`src/rtl/cmd_pkg.sv`:
```
// Shared types for the UART command host: opcode encoding, config frame size, FSM states.
// Latency: n/a (package).
// Backpressure: n/a (package).
package cmd_pkg;

  // Opcodes understood by the remote ram_rw command server.
  typedef enum logic [7:0] {
    CPU_RST = 8'h2a,
    CPU_RUN = 8'h2b,
    CONF_WR = 8'h2c,
    CONF_RD = 8'h2d,
    DATA_WR = 8'h2e,
    DATA_RD = 8'h2f
  } cmd_t;

  // A configuration frame is two 32-bit words sent as 8 bytes.
  localparam int CONF_BYTES = 8;

  typedef enum logic [2:0] {
    ST_IDLE,
    ST_CMD,
    ST_CONF,
    ST_WDATA,
    ST_RDATA,
    ST_DONE
  } state_t;

endpackage

```
`src/rtl/cmd_host_timer.sv`:
```
// Receive-idle watchdog: counts cycles while running, cleared when stopped or on clr_i.
// Latency: expired_o is combinational from the count, high on the TIMEOUT_CYCLES-th running cycle.
// Backpressure: none; free-running counter.
//
// Ports:
//   clk_i, rst_n_i : clock, async active-low reset
//   run_i          : count enable (host is waiting for response bytes)
//   clr_i          : restart the count (a byte arrived)
//   expired_o      : idle limit reached this cycle
module cmd_host_timer #(
  parameter logic [31:0] TIMEOUT_CYCLES = 32'd1_000_000
) (
  input  logic clk_i,
  input  logic rst_n_i,
  input  logic run_i,
  input  logic clr_i,
  output logic expired_o
);

  logic [31:0] cnt_q;

  // Count is held at zero whenever not running, so every entry starts fresh.
  always_ff @(posedge clk_i or negedge rst_n_i) begin
    if (!rst_n_i) begin
      cnt_q <= '0;
    end else if (!run_i || clr_i) begin
      cnt_q <= '0;
    end else begin
      cnt_q <= cnt_q + 32'd1;
    end
  end

  assign expired_o = run_i && !clr_i && (cnt_q == TIMEOUT_CYCLES - 32'd1);

endmodule

```
`src/rtl/cmd_host.sv`:
```
// Host-side initiator for the ram_rw UART command protocol (opcode, payload out; response bytes in).
// Latency: opcode offered the cycle after request accept; write payload passes through with zero latency; rd_data_o one cycle after rx byte.
// Backpressure: stalls on uart_tx_data_rdy_i / wr_data_vld_i / uart_rx_data_vld_i; req_rdy_o low while busy.
//
// Optional feature: define CMD_HOST_TIMEOUT_EN to abort a stalled response after TIMEOUT_CYCLES idle clocks
// (err_o and done_o pulse together); without it err_o is tied low.
//
// Ports:
//   clk_i, rst_n_i                       : clock, async active-low reset
//   req_cmd_i/conf_i/len_i/vld_i/rdy_o   : command request (conf word0 = low XLEN bits)
//   wr_data_i/vld_i/rdy_o                : DATA_WR payload byte stream
//   uart_tx_data_o/vld_o/rdy_i           : byte stream to the UART transmitter
//   uart_rx_data_i/vld_i/rdy_o           : byte stream from the UART receiver
//   rd_data_o/rd_data_vld_o              : response bytes (one-cycle strobe each)
//   done_o / err_o                       : completion pulse / timeout-abort pulse
module cmd_host
  import cmd_pkg::*;
#(
  parameter int          XLEN           = 32,
  parameter logic [31:0] TIMEOUT_CYCLES = 32'd1_000_000
) (
  input  logic              clk_i,
  input  logic              rst_n_i,
  input  logic [7:0]        req_cmd_i,
  input  logic [2*XLEN-1:0] req_conf_i,
  input  logic [XLEN-1:0]   req_len_i,
  input  logic              req_vld_i,
  output logic              req_rdy_o,
  input  logic [7:0]        wr_data_i,
  input  logic              wr_data_vld_i,
  output logic              wr_data_rdy_o,
  output logic [7:0]        uart_tx_data_o,
  output logic              uart_tx_data_vld_o,
  input  logic              uart_tx_data_rdy_i,
  input  logic [7:0]        uart_rx_data_i,
  input  logic              uart_rx_data_vld_i,
  output logic              uart_rx_data_rdy_o,
  output logic [7:0]        rd_data_o,
  output logic              rd_data_vld_o,
  output logic              done_o,
  output logic              err_o
);

  state_t            state_q;
  logic [7:0]        cmd_q;
  logic [2*XLEN-1:0] conf_q;
  logic [XLEN-1:0]   len_q;
  logic [XLEN-1:0]   cnt_q;   // remaining payload / response bytes
  logic [2:0]        idx_q;   // config byte index

  logic tx_xfer;
  logic rx_xfer;

  assign tx_xfer = uart_tx_data_vld_o && uart_tx_data_rdy_i;
  assign rx_xfer = uart_rx_data_vld_i && uart_rx_data_rdy_o;

  // The receiver is only drained while a response is expected; stray bytes stay pending.
  assign uart_rx_data_rdy_o = (state_q == ST_RDATA);

  // Transmit mux. Write payload is a straight pass-through so no byte is buffered here.
  always_comb begin
    uart_tx_data_o     = 8'h00;
    uart_tx_data_vld_o = 1'b0;
    wr_data_rdy_o      = 1'b0;
    case (state_q)
      ST_CMD: begin
        uart_tx_data_o     = cmd_q;
        uart_tx_data_vld_o = 1'b1;
      end
      ST_CONF: begin
        uart_tx_data_o     = conf_q[{idx_q, 3'b000} +: 8];
        uart_tx_data_vld_o = 1'b1;
      end
      ST_WDATA: begin
        uart_tx_data_o     = wr_data_i;
        uart_tx_data_vld_o = wr_data_vld_i;
        wr_data_rdy_o      = uart_tx_data_rdy_i;
      end
      default: ;
    endcase
  end

`ifdef CMD_HOST_TIMEOUT_EN
  logic tmo;

  cmd_host_timer #(
    .TIMEOUT_CYCLES(TIMEOUT_CYCLES)
  ) u_timer (
    .clk_i     (clk_i),
    .rst_n_i   (rst_n_i),
    .run_i     (state_q == ST_RDATA),
    .clr_i     (rx_xfer),
    .expired_o (tmo)
  );
`else
  assign err_o = 1'b0;
`endif

  always_ff @(posedge clk_i or negedge rst_n_i) begin
    if (!rst_n_i) begin
      state_q       <= ST_IDLE;
      cmd_q         <= '0;
      conf_q        <= '0;
      len_q         <= '0;
      cnt_q         <= '0;
      idx_q         <= '0;
      rd_data_o     <= '0;
      rd_data_vld_o <= 1'b0;
      done_o        <= 1'b0;
      req_rdy_o     <= 1'b1;
`ifdef CMD_HOST_TIMEOUT_EN
      err_o         <= 1'b0;
`endif
    end else begin
      rd_data_vld_o <= 1'b0;
      done_o        <= 1'b0;
`ifdef CMD_HOST_TIMEOUT_EN
      err_o         <= 1'b0;
`endif
      case (state_q)
        ST_IDLE: begin
          if (req_vld_i) begin
            cmd_q     <= req_cmd_i;
            conf_q    <= req_conf_i;
            len_q     <= req_len_i;
            req_rdy_o <= 1'b0;
            state_q   <= ST_CMD;
          end
        end

        ST_CMD: begin
          if (tx_xfer) begin
            // Zero-length transfers and unknown opcodes end after the opcode byte.
            state_q <= ST_DONE;
            done_o  <= 1'b1;
            case (cmd_q)
              CONF_WR: begin
                idx_q   <= '0;
                state_q <= ST_CONF;
                done_o  <= 1'b0;
              end
              CONF_RD: begin
                cnt_q   <= XLEN'(CONF_BYTES);
                state_q <= ST_RDATA;
                done_o  <= 1'b0;
              end
              DATA_WR, DATA_RD: begin
                if (len_q != '0) begin
                  cnt_q   <= len_q;
                  state_q <= (cmd_q == DATA_WR) ? ST_WDATA : ST_RDATA;
                  done_o  <= 1'b0;
                end
              end
              default: ;
            endcase
          end
        end

        ST_CONF: begin
          if (tx_xfer) begin
            idx_q <= idx_q + 3'd1;
            if (idx_q == 3'(CONF_BYTES - 1)) begin
              state_q <= ST_DONE;
              done_o  <= 1'b1;
            end
          end
        end

        ST_WDATA: begin
          if (tx_xfer) begin
            cnt_q <= cnt_q - 1'b1;
            // Compare against 1 before decrementing so a full-scale length never wraps.
            if (cnt_q == XLEN'(1)) begin
              state_q <= ST_DONE;
              done_o  <= 1'b1;
            end
          end
        end

        ST_RDATA: begin
          if (rx_xfer) begin
            rd_data_o     <= uart_rx_data_i;
            rd_data_vld_o <= 1'b1;
            cnt_q         <= cnt_q - 1'b1;
            if (cnt_q == XLEN'(1)) begin
              state_q <= ST_DONE;
              done_o  <= 1'b1;
            end
          end
`ifdef CMD_HOST_TIMEOUT_EN
          else if (tmo) begin
            state_q <= ST_DONE;
            done_o  <= 1'b1;
            err_o   <= 1'b1;
          end
`endif
        end

        ST_DONE: begin
          state_q   <= ST_IDLE;
          req_rdy_o <= 1'b1;
        end

        default: begin
          state_q   <= ST_IDLE;
          req_rdy_o <= 1'b1;
        end
      endcase
    end
  end

endmodule

```
`config.mk`:
```
export PLATFORM = asap7
export DESIGN_NAME = cmd_host
export DESIGN_NICKNAME = d
export VERILOG_FILES = /design/src/rtl/cmd_pkg.sv /design/src/rtl/cmd_host_timer.sv /design/src/rtl/cmd_host.sv
export SDC_FILE = /design/constraint.sdc
export NUM_CORES = 1
export LEC_CHECK = 0
export ABC_AREA = 1
export BUFFER_PORTS_ARGS = -buffer_cell BUFx2_ASAP7_75t_R
export CORE_UTILIZATION = 58
export CORNER = TC
export DETAILED_ROUTE_END_ITERATION = 7
export PLACE_DENSITY = 0.82
export SYNTH_ARGS = -nofsm -noshare
export SYNTH_HDL_FRONTEND = slang
export SYNTH_SLANG_ARGS = --single-unit
```
`constraint.sdc`:
```
# times in ps, capacitances in fF
create_clock -name clk_i -period 400 [get_ports clk_i]
set_input_delay 60 -clock clk_i [delete_from_list [all_inputs] [get_ports clk_i]]
set_output_delay 60 -clock clk_i [all_outputs]
set_load 2 [all_outputs]
```
==> results.md, run 1 <==
* Most used cell, CP: NAND2x1
* Critical Path Source: state_q[0]
* Total GRT Usage at between 10% and 20%
* Fmax at 2410 MHz
* HP Class: in2async
* CP startpoint kind: register
* Die Ht at 17.1 um
* Maximum number of pins on one net before global-route repair at approximately 130
* Crit-path max FO at 133
* Worst reg-to-reg path cell count at 6
* Final net count at between 1k and 1.5k
* XOR/XNOR share of the synthesized area at about 1.3%
* Worst-Margin Slew at between 300 and 400 ps
* RSZ-0062 raised after global routing: true
* GPL Wtd Cong at 0.575
* Pins over their slew limit at between 40 and 50
* Pre-Repair DR Iteration Count at 4
* # port buffers at between 100 and 150
* Status: finished with violations
* Post-synthesis average cell area at ~0.14 sq um
* Setup Viol. Count Final at 13
* Adder-Cell Fraction of Synth Area at 0%
* Max_slew headroom at -17.3%
* MaxCap Viol Count at 0
* Die area at 291 sq um
* DR iter-0 viols at 248
* Clk sinks at roughly 150
* Clk slew on worst S/H paths at around 19 ps
* Design Area, Final at about 170 sq um
* Latest clock arrival within the worst-skew pair at between 80 and 90 ps
* #FFs+latches synth at 153
* # DRC at 0
* FF-to-FF Start: state_q[0]
* Finished Layout Cells at approximately 1.5k
* Failing checks: max-slew violations, negative setup slack
* Crit-path cells: BUFx3 > AND3x1 > NAND2x1 > BUFx10 > NAND2x1 > OA21x2
* Slowest stage delay, CP at 73 ps
* Vias at 10.1k
* Worst R2R Setup Slack at -15 ps
* Worst Path Class, Setup: reg2reg
* First-pass GRT wire length at between 4 and 5 mm
* Worst path bufs/invs at 2
* Site Rows at 55
* Critical path's top delay family: simple AND/OR/NAND/NOR gates
* Vias per inst at between 6 and 7
* Ports at ~150
* Worst Setup Slack, final at -15.4 ps
* Ant diodes at 0
* Register area share after synthesis at 44.1%
* Clk buf depth at 2
* RR Endpoint: len_q[14]
* CTS Root Cell: BUFx4
* Tcrit/Tclk final at 104%
* Worst setup endpoint: len_q[14]
* Sum Neg Setup Slack at -153 ps
* PD cells at between 15000 and 20000 nW/um^2
* Cell depth of the worst setup path at 6
* Simple-gate area share of the yosys netlist at around a quarter
* Warnings from Yosys at 1
* H-tree depth at 4
* Share of layout cells above drive strength 1 at roughly 34%
* Gate Count Post-Synth at 960
* Compound-Gate Fraction of Synth Area at between 20% and 30%
* Synth-to-layout area growth at 26.5%
* Grt ovf at 0
* Cell Area, Placed at 151 sq um
* Arrival @ worst endpoint at ~480 ps
* Largest family of logic cells by synthesized area: simple AND/OR/NAND/NOR gates
* Die Wd at roughly 17 um
* CP Data Required Time at about 460 ps
* Synth unique cells at 33
* Antenna-violating nets left at 0
* Syn Std Cell Area at about 130 sq um
* Final core utilization at about three quarters
* Dpl hpwl at 2.08 mm
* Clock Skews at ~12 ps
* Crit path time final at approximately 420 ps
* Crit end category: register
* Final hold vios at 0
* Vias in the first global route at 9460
* VDD IR max at slightly below 0.007 V
* Initial Util at about three fifths
* Routed len/inst at 2.00 um
* WHS at 3.71 ps
* Ys flop type: DFFASRHQNx1
* Num CTS Buffers at 17
* CP max stage cell: DFFASRHQNx1
* Dpl cells at between 1k and 1.5k
* Routed WL at 2.97 mm
* Core area at between 200 and 250 sq um
* Leak at about 120 nW
* TritonCTS clock tree: done
* Async SR Flop Fraction at between 90% and 100%
==> how the worst min path moves through the flow <==
| stage | start | endpoint | slack, ps |
|---|---|---|---|
| 6_report | rst_n_i | len_q[12] | 4 |
| 5_1_grt | req_conf_i[58] | conf_q[58] | 0.2 |
| 4_1_cts | req_len_i[19] | len_q[19] | 3 |
| 3_5_place_dp | cnt_q[7] | cnt_q[7] | 58 |
| 3_3_place_gp | cnt_q[7] | cnt_q[7] | 57 |
| 2_1_floorplan | rst_n_i | req_rdy_o | 33 |
==> sequential cells by signal (all words and copies together) (netlist names) <==
| register | cells |
|---|---|
| rd_data_vld_o | 1 |
| state_q | 3 |
| len_q | 32 |
| done_o | 1 |
| conf_q | 64 |
| rd_data_o | 8 |
| idx_q | 3 |
| req_rdy_o | 1 |
| cmd_q | 8 |
| cnt_q | 32 |
==> power by group <==
| group | switching, W | leakage (nW) | total, W | internal [W] |
|---|---|---|---|---|
| Sequential | 0.000179 | 26.8 | 0.000915 | 0.000737 |
| Combinational | 0.000844 | 85.4 | 0.00150 | 0.000657 |
| Clock | 0.000218 | 7.68 | 0.000431 | 0.000213 |
| Total | 0.00124 | 120 | 0.00285 | 0.00161 |
==> metrics by stage <==
| stage | setup WS [ps] | power (W) |
|---|---|---|
| floorplan | 43.0 | 0.00216 |
| global placement | 29.9 | 0.00234 |
| detailed placement | 22.8 | 0.00236 |
| CTS | 2.93 | 0.00282 |
| global route | -2.26 | 0.00293 |
| finish | -15.4 | 0.00285 |
==> metal layers <==
metal  vias to the layer above  routed length, um  track usage (%)
M6                           0                  0                0
M1                        3814                  -                -
M5                           0                112             3.48
M7                           -                  0                0
M4                         120                342             3.63
M2                        5476                910             26.2
M3                         736               1610             27.7
==> cells by family (layout without fill, tap and decap cells) <==
kind of cell | count (synthesis) | in the layout
xor gates and xnor gates | 11 | 11
other | 2 | 154
buffers and inverters | 152 | 415
DFF | 153 | 153
AOI/OAI and AO/OA | 298 | 298
and+or+nand+nor | 344 | 344
==> repair_timing <==
item	4_1_cts	5_1_grt
setup endpoints to repair	8	8
gates resized for setup	7	17
setup buffers	7	5
gates cloned	0	1
hold endpoints to repair	119	18
pin swaps	0	3
hold buffers	82	18
==> layout by cell type, fill, tap and decap left out, drive strengths merged, types with 3 or more instances in the layout <==
cell	count
AND2	11
NAND3	16
XOR2	11
AO21	84
NOR3	7
OR2	3
BUF	297
OR3	17
OA211	8
OAI21	47
AND3	37
AO32	9
OA22	3
NAND2	182
OA21	99
CKINVDC	6
NOR2	69
INV	112
TIEHI	153
AOI21	34
AO221	8
DFFASRHQN	153
==> final cells by class <==
class	count	area (sq um)
Timing Repair Buffer	279	21.5
Inverter	104	4.74
Sequential cell	153	58.0
Multi-Input combinational cell	653	65.6
Tie cell	154	6.74
Clock inverter	14	2.96
Fill cell	1064	56.5
Tap cell	110	3.21
Clock buffer	18	3.57
==> cell usage after synthesis (4+ instances only) <==
library cell | number | area (sq um)
INVx1 | 99 | 4.33
AO221x1 | 8 | 1.17
NAND3x1 | 15 | 2.41
OA21x2 | 99 | 10.1
BUFx2 | 44 | 3.21
AOI21x1 | 34 | 3.97
OR3x1 | 17 | 1.49
NOR3x1 | 7 | 1.12
OA211x2 | 8 | 0.933
NAND2x1 | 180 | 15.7
BUFx3 | 4 | 0.350
OAI21x1 | 47 | 5.48
NOR2x1 | 67 | 5.86
AO32x1 | 9 | 1.05
AO21x1 | 84 | 7.35
AND2x2 | 11 | 0.962
INVx2 | 4 | 0.233
XOR2x2 | 11 | 1.76
AND3x1 | 37 | 3.24
DFFASRHQNx1 | 153 | 58.0
No activity file was read; power rests on OpenSTA's default activity.
==> run 2, diff against run 1 <==
--- a/config.mk
+++ b/config.mk
@@ -6,11 +6,13 @@
 export NUM_CORES = 1
 export LEC_CHECK = 0
 export ABC_AREA = 1
+export ABC_CLOCK_PERIOD_IN_PS = 400
 export BUFFER_PORTS_ARGS = -buffer_cell BUFx2_ASAP7_75t_R
 export CORE_UTILIZATION = 58
 export CORNER = TC
 export DETAILED_ROUTE_END_ITERATION = 7
 export PLACE_DENSITY = 0.82
+export SETUP_SLACK_MARGIN = 30.0
 export SYNTH_ARGS = -nofsm -noshare
 export SYNTH_HDL_FRONTEND = slang
 export SYNTH_SLANG_ARGS = --single-unit
==> run 2 against run 1 <==
The flow still finishes with violations (max-slew violations, negative setup slack). Cell count up 0.54%. Worst hold slack improved by 0.46 ps. Clock power barely moved. Routed wire length increased by 1.7%. Die area unchanged. Sequential power is essentially flat. Via count up 0.62%. First-iteration DRC count rose by 0.40%. Sequential share of layout area down 0.28 points.
==> results.md, run 2 (synthesis gave the netlist of run 1 again) <==
* DP Worst Slack at 22.8 ps (unchanged)
* Sum Neg Setup Slack at -109 ps (+44.1 ps)
* Crit-path max FO at 133 (unchanged)
* Finished Layout Cells at 1493 (+0.54%)
* Site Rows at 55 (unchanged)
* Vias per inst at 6.84 (about the same)
* Leak at 123 nW (+2.6%)
* Clock Skews at 9.09 ps (-2.81 ps)
* Ports at 149 (unchanged)
* Failing checks: max-slew violations, negative setup slack
* Status: finished with violations
* Final hold vios at 0 (unchanged)
* Synth-to-layout area growth at 27.5%
* Crit end category: register
* Worst path bufs/invs at 2 (unchanged)
* HP Class: in2reg
* Pre-Repair DR Iteration Count at 4 (unchanged)
* Maximum number of pins on one net before global-route repair at 134 (unchanged)
* Total GRT Usage at 12.7% (+0.16 points)
* Share of layout cells above drive strength 1 at 34.4% (+0.60 points)
* PD cells at 17200 nW/um^2 (+0.62%)
* Die Ht at 17.1 um (unchanged)
* Most used cell, CP: NAND2x1
* Latest clock arrival within the worst-skew pair at 88 ps (-2 ps)
* Slowest stage delay, CP at 76 ps (+2 ps)
* Pins over their slew limit at 62 (+48%)
* Die Wd at 17.1 um (unchanged)
* Routed len/inst at 2.02 um (+1.1%)
* Final net count at 1496 (+0.54%)
* Num CTS Buffers at 17 (unchanged)
* Largest register FFs at 64 (unchanged)
* Tcrit/Tclk final at 103% (-0.84 points)
* CP startpoint kind: register
* Grt ovf at 0 (unchanged)
* Most common cell after layout, fill and taps aside: BUFx2
* Max_slew headroom at -19.5% (-2.1 points)
* Top reg by flops: conf_q
* Most frequent cells in the layout: BUFx2 (233), NAND2x1 (176), DFFASRHQNx1 (153), TIEHIx1 (153), OA21x2 (99)
* Clk sinks at 153 (unchanged)
* Fmax at 2430 MHz (+0.82%)
* DR iter-0 viols at 249 (+0.40%)
* Clk slew on worst S/H paths at 18 ps (about the same)
* VDD IR max at 0.00682 V (-0.32%)
* Worst-Margin Slew at 382 ps (+6.83 ps)
* GPL Wtd Cong at 0.575 (unchanged)
* Critical path's top delay family: simple AND/OR/NAND/NOR gates
* Initial Util at 59.0% (unchanged)
* Die area at 291 sq um (unchanged)
* Dpl hpwl at 2.08 mm (unchanged)
* CP Data Required Time at 464 ps (about the same)
* Setup Viol. Count Final at 13 (unchanged)
* CTS Root Cell: BUFx4
* Ant diodes at 0 (unchanged)
* Total power at 0.00289 W (+1.5%)
* Crit-path cells: BUFx3 > AND3x1 > NAND2x1 > BUFx10 > NAND2x1 > OA21x2
* # port buffers at 147 (unchanged)
* CP max stage cell: DFFASRHQNx1
* Vias at 10.2k (+0.62%)
* RSZ-0062 raised after global routing: true
* # DRC at 0 (unchanged)
* Crit path time final at 412 ps (-3.37 ps)
* Worst Setup Slack, final at -12.0 ps (+3.37 ps)
* Antenna-violating nets left at 0 (unchanged)
* TritonCTS clock tree: done
* Routed WL at 3.02 mm (+1.7%)
* First-pass GRT wire length at 4.65 mm (+1.0%)
* H-tree depth at 4 (unchanged)
* Worst Path Class, Setup: reg2reg
* WHS at 4.16 ps (+0.455 ps)
* Dpl cells at 1340 (unchanged)
* Arrival @ worst endpoint at 476 ps (-2 ps)
* MaxCap Viol Count at 0 (unchanged)
* Core area at 223 sq um (unchanged)
* Clk buf depth at 2 (unchanged)
* Top flop regs: conf_q x64, cnt_q x32, len_q x32
* Vias in the first global route at 9511 (+0.54%)
==> run 2: metrics by stage <==
stage,area [sq um],utilization [%]
2_1_floorplan,138,-
4_1_cts,165,74.2
5_1_grt,168,75.3
6_report,168,75.3
3_3_place_gp,151,67.6
3_5_place_dp,151,67.6
==> run 2: layout make-up <==
type                            instances  area, sq um
Clock buffer                           18         3.57
Tap cell                              110         3.21
Inverter                              104         4.72
Timing Repair Buffer                  285         22.6
Clock inverter                         14         2.96
Tie cell                              154         6.74
Multi-Input combinational cell        654         65.9
Timing Repair inverter                  1       0.0583
Fill cell                            1053         55.2
Sequential cell                       153         58.0
==> run 2: report_power, final <==
part | internal, W | total [W] | switching [W]
registers | 0.000737 | 0.000914 | 0.000177
logic | 0.000683 | 0.00154 | 0.000859
clock network | 0.000213 | 0.000431 | 0.000218
==> run 2: final timing paths <==
kind                            cells past startpoint         end          start  slack (ps)
worst max-delay path                                6   len_q[14]     state_q[0]         -12
worst min-delay path                                3   len_q[19]  req_len_i[19]           4
worst max register to register                      6   len_q[14]     state_q[0]         -12
worst min register to register                      1   cnt_q[19]      cnt_q[19]          58
max in group asynchronous                           4  conf_q[20]        rst_n_i         264
min in group asynchronous                           3   len_q[12]        rst_n_i          18
==> run 2: worst reg2reg max path, stage by stage, from the launching register on <==
cell and delay [ps]:
DFFASRHQNx1 76, BUFx3 29, AND3x1 31, NAND2x1 16, BUFx10 39, NAND2x1 169
OA21x2 30
==> run 2: repair_timing <==
action | in CTS | in global routing
setup endpoints to repair | 28 | 38
setup buffers | 12 | 12
gates cloned | 1 | 2
pin swaps | 12 | 4
endpoints found under the hold margin | 119 | 13
hold buffers | 82 | 12
resized for setup | 31 | 8
==> run 2: layer usage <==
layer	share of wire [%]	wire length [um]	up-vias	track usage, %
M7	0	0	-	0
M6	0	0	0	0
M5	4.0	122	0	3.33
M4	12	357	138	4.38
M3	54	1630	738	28.0
M2	30	908	5501	26.1
M1	-	-	3832	-
==> run 3, diff against run 2 <==
--- a/config.mk
+++ b/config.mk
@@ -10,6 +10,7 @@
 export BUFFER_PORTS_ARGS = -buffer_cell BUFx2_ASAP7_75t_R
 export CORE_UTILIZATION = 58
 export CORNER = TC
+export CTS_BUF_LIST = BUFx4_ASAP7_75t_R BUFx8_ASAP7_75t_R BUFx16f_ASAP7_75t_R
 export DETAILED_ROUTE_END_ITERATION = 7
 export PLACE_DENSITY = 0.82
 export SETUP_SLACK_MARGIN = 30.0
==> run 3 against run 2 <==
The flow finishes with violations (negative setup slack). Cell count rose by 9.7%. Worst hold slack got worse by 3.3 ps. Via count rose by 12%. Setup slack got worse by 0.61 ps. First-iteration DRC count rose by 26%. Sequential power rose by 0.8%. Die area did not move. Global-route usage rose by 1.1 points. Critical path depth rose by 1. Count of clock-buffer cells in the layout fell by 1. Register-to-register slack improved by 35 ps.
==> results.md, run 3 (synthesis gave the netlist of run 1 again) <==
* GPL Wtd Cong at 0.575 (unchanged)
* Maximum number of pins on one net before global-route repair at 134 (unchanged)
* Vias per inst at 7.00 (+2.3%)
* Routed len/inst at 2.12 um (+5.0%)
* Final hold vios at 0 (unchanged)
* Worst Path Class, Setup: reg2out
* Clk slew on worst S/H paths at 19 ps (about the same)
* Crit-path max FO at 5 (-96%)
* Dpl cells at 1340 (unchanged)
* Sw power at 0.00133 W (+6.0%)
* Crit end category: output pin
* Clock Skews at 13.1 ps (+4.01 ps)
* Power share of the combinational group at 52.4% (-1.0 points)
* VDD IR max at 0.00740 V (+8.5%)
* Wire length on M2 at 978 um (+7.7%)
* Clk buf depth at 2 (unchanged)
* Final net count at 1641 (+9.7%)
* Die Wd at 17.1 um (unchanged)
* Seq pwr share at 29.7% (-2.0 points)
* Max_slew headroom at 27.2% (+47 points)
* Leak at 140 nW (+14%)
* Clk sinks at 153 (unchanged)
* Total GRT Usage at 13.8% (+1.1 points)
* Setup Viol. Count Final at 8 (-5)
* Finished Layout Cells at 1638 (+9.7%)
* H-tree depth at 4 (unchanged)
* First-pass GRT wire length at 5.08 mm (+9.1%)
* CP max stage cell: DFFASRHQNx1
* Site Rows at 55 (unchanged)
* Design Area, Final at 182 sq um (+8.2%)
* HP Class: in2reg
* Dpl hpwl at 2.08 mm (unchanged)
* Arrival @ worst endpoint at 353 ps (-124 ps)
* Num CTS Buffers at 17 (unchanged)
* Synth-to-layout area growth at 38.0%
* Clock share of power at 17.9% (+3.0 points)
* Fmax at 2420 MHz (-0.15%)
* Ports at 149 (unchanged)
* Pre-Repair DR Iteration Count at 4 (unchanged)
* Routed WL at 3.48 mm (+15%)
* Latest clock arrival within the worst-skew pair at 112 ps (+24 ps)
* # DRC at 0 (unchanged)
* Crit-path cells: BUFx6f > NOR2x2 > BUFx6f > AO221x1 > OA21x2 > AO21x1 > BUFx2
* DR iter-0 viols at 313 (+26%)
* Die Ht at 17.1 um (unchanged)
* Ant diodes at 0 (unchanged)
* Most frequent cells in the layout: BUFx2 (367), NAND2x1 (173), DFFASRHQNx1 (153), TIEHIx1 (153), OA21x2 (99)
* Worst Setup Slack, final at -12.6 ps (-0.605 ps)
* Top flop regs: conf_q x64, cnt_q x32, len_q x32
* Initial Util at 59.0% (unchanged)
* MaxCap Viol Count at 0 (unchanged)
* TritonCTS clock tree: done
* Die area at 291 sq um (unchanged)
* Top reg by flops: conf_q
* PD cells at 17100 nW/um^2 (-0.71%)
* CTS Root Cell: BUFx4
* Pins over their slew limit at 0 (-100%)
* Top Metal Used: M5
* CP Data Required Time at 340 ps (-124 ps)
* Vias in the first global route at 10.5k (+10%)
* Critical path's top delay family: compound AO/OA/AOI/OAI gates
* Crit path time final at 413 ps (+0.605 ps)
* CP startpoint kind: register
* Vias at 11.5k (+12%)
* Most common cell after layout, fill and taps aside: BUFx2
* RSZ-0062 raised after global routing: true
* Cell Area, Placed at 151 sq um (unchanged)
* Grt ovf at 0 (unchanged)
* Status: finished with violations
* Largest register FFs at 64 (unchanged)
* Tcrit/Tclk final at 103% (+0.15 points)
* DP Worst Slack at 22.8 ps (unchanged)
* Failing checks: negative setup slack
* Slowest stage delay, CP at 72 ps (-3 ps)
* # port buffers at 147 (unchanged)
* Worst-Margin Slew at 233 ps (-149 ps)
* DR WL M3 at 1.95 mm (+19%)
* Int Power at 0.00177 W (+8.6%)
* Share of layout cells above drive strength 1 at 41.2% (+6.8 points)
* Sw Ratio at 42.9% (-0.58 points)
* Antenna-violating nets left at 0 (unchanged)
* Core area at 223 sq um (unchanged)
* Most used cell, CP: BUFx6f
* Worst path bufs/invs at 3 (+1)
* M4 WL post-DR at 444 um (+24%)
==> run 3: final cells by class <==
class	count	area [sq um]
Tap cell	110	3.21
Multi-Input combinational cell	654	66.5
Timing Repair Buffer	431	34.1
Clock inverter	15	3.02
Fill cell	833	41.4
Inverter	104	4.78
Sequential cell	153	58.0
Tie cell	154	6.74
Clock buffer	17	5.23
==> run 3: worst paths after layout <==
path | from | end | slack [ps] | cells after the start
max | idx_q[1] | uart_tx_data_o[2] | -13 | 7
min | req_cmd_i[3] | cmd_q[3] | 0.8 | 4
max reg2reg | state_q[1] | cnt_q[21] | 23 | 13
min reg2reg | cnt_q[19] | cnt_q[19] | 58 | 1
max in group asynchronous | rst_n_i | len_q[25] | 282 | 5
min in group asynchronous | rst_n_i | req_rdy_o | 19 | 5
==> run 3: power by group through the flow <==
| stage | sequential (W) | clock [W] | combinational (W) |
|---|---|---|---|
| 5_1_grt | 0.000930 | 0.000568 | 0.00168 |
| 2_1_floorplan | 0.000896 | 0 | 0.00127 |
| 4_1_cts | 0.000912 | 0.000554 | 0.00153 |
| 3_5_place_dp | 0.000930 | 0 | 0.00143 |
| 3_3_place_gp | 0.000928 | 0 | 0.00141 |
| 6_report | 0.000921 | 0.000555 | 0.00163 |
==> run 3: through the flow <==
| stage | hold WS (ps) | TNS [ps] | power, W | utilization, % |
|---|---|---|---|---|
| floorplan | 33.3 | 0 | 0.00216 | - |
| global placement | 57.3 | 0 | 0.00234 | 67.6 |
| detailed placement | 57.9 | 0 | 0.00236 | 67.6 |
| CTS | 0.114 | -29.9 | 0.00300 | 79.5 |
| global route | -0.994 | -151 | 0.00318 | 81.4 |
| finish | 0.824 | -80.5 | 0.00310 | 81.4 |
==> run 3: worst register-to-register path, delay by kind of cell, from the launching register on <==
family,cells,stage delay [ps]
buffers and inverters,5,119
and+or+nand+nor,5,99
DFF,1,71
AOI/OAI and AO/OA,3,60
==> run 3: what timing repair did <==
item | CTS | global route
setup endpoints to repair | 31 | 51
hold buffers | 211 | 17
endpoints found under the hold margin | 152 | 17
resized for setup | 32 | 31
setup buffers | 19 | 13
pin swaps | 12 | 11
gates cloned | 2 | 4
==> run 3: layer usage <==
metal,up-vias,GRT usage [%]
M7,-,0
M6,0,0
M5,0,3.33
M4,147,4.07
M3,1070,31.9
M2,6125,27.6
M1,4120,-
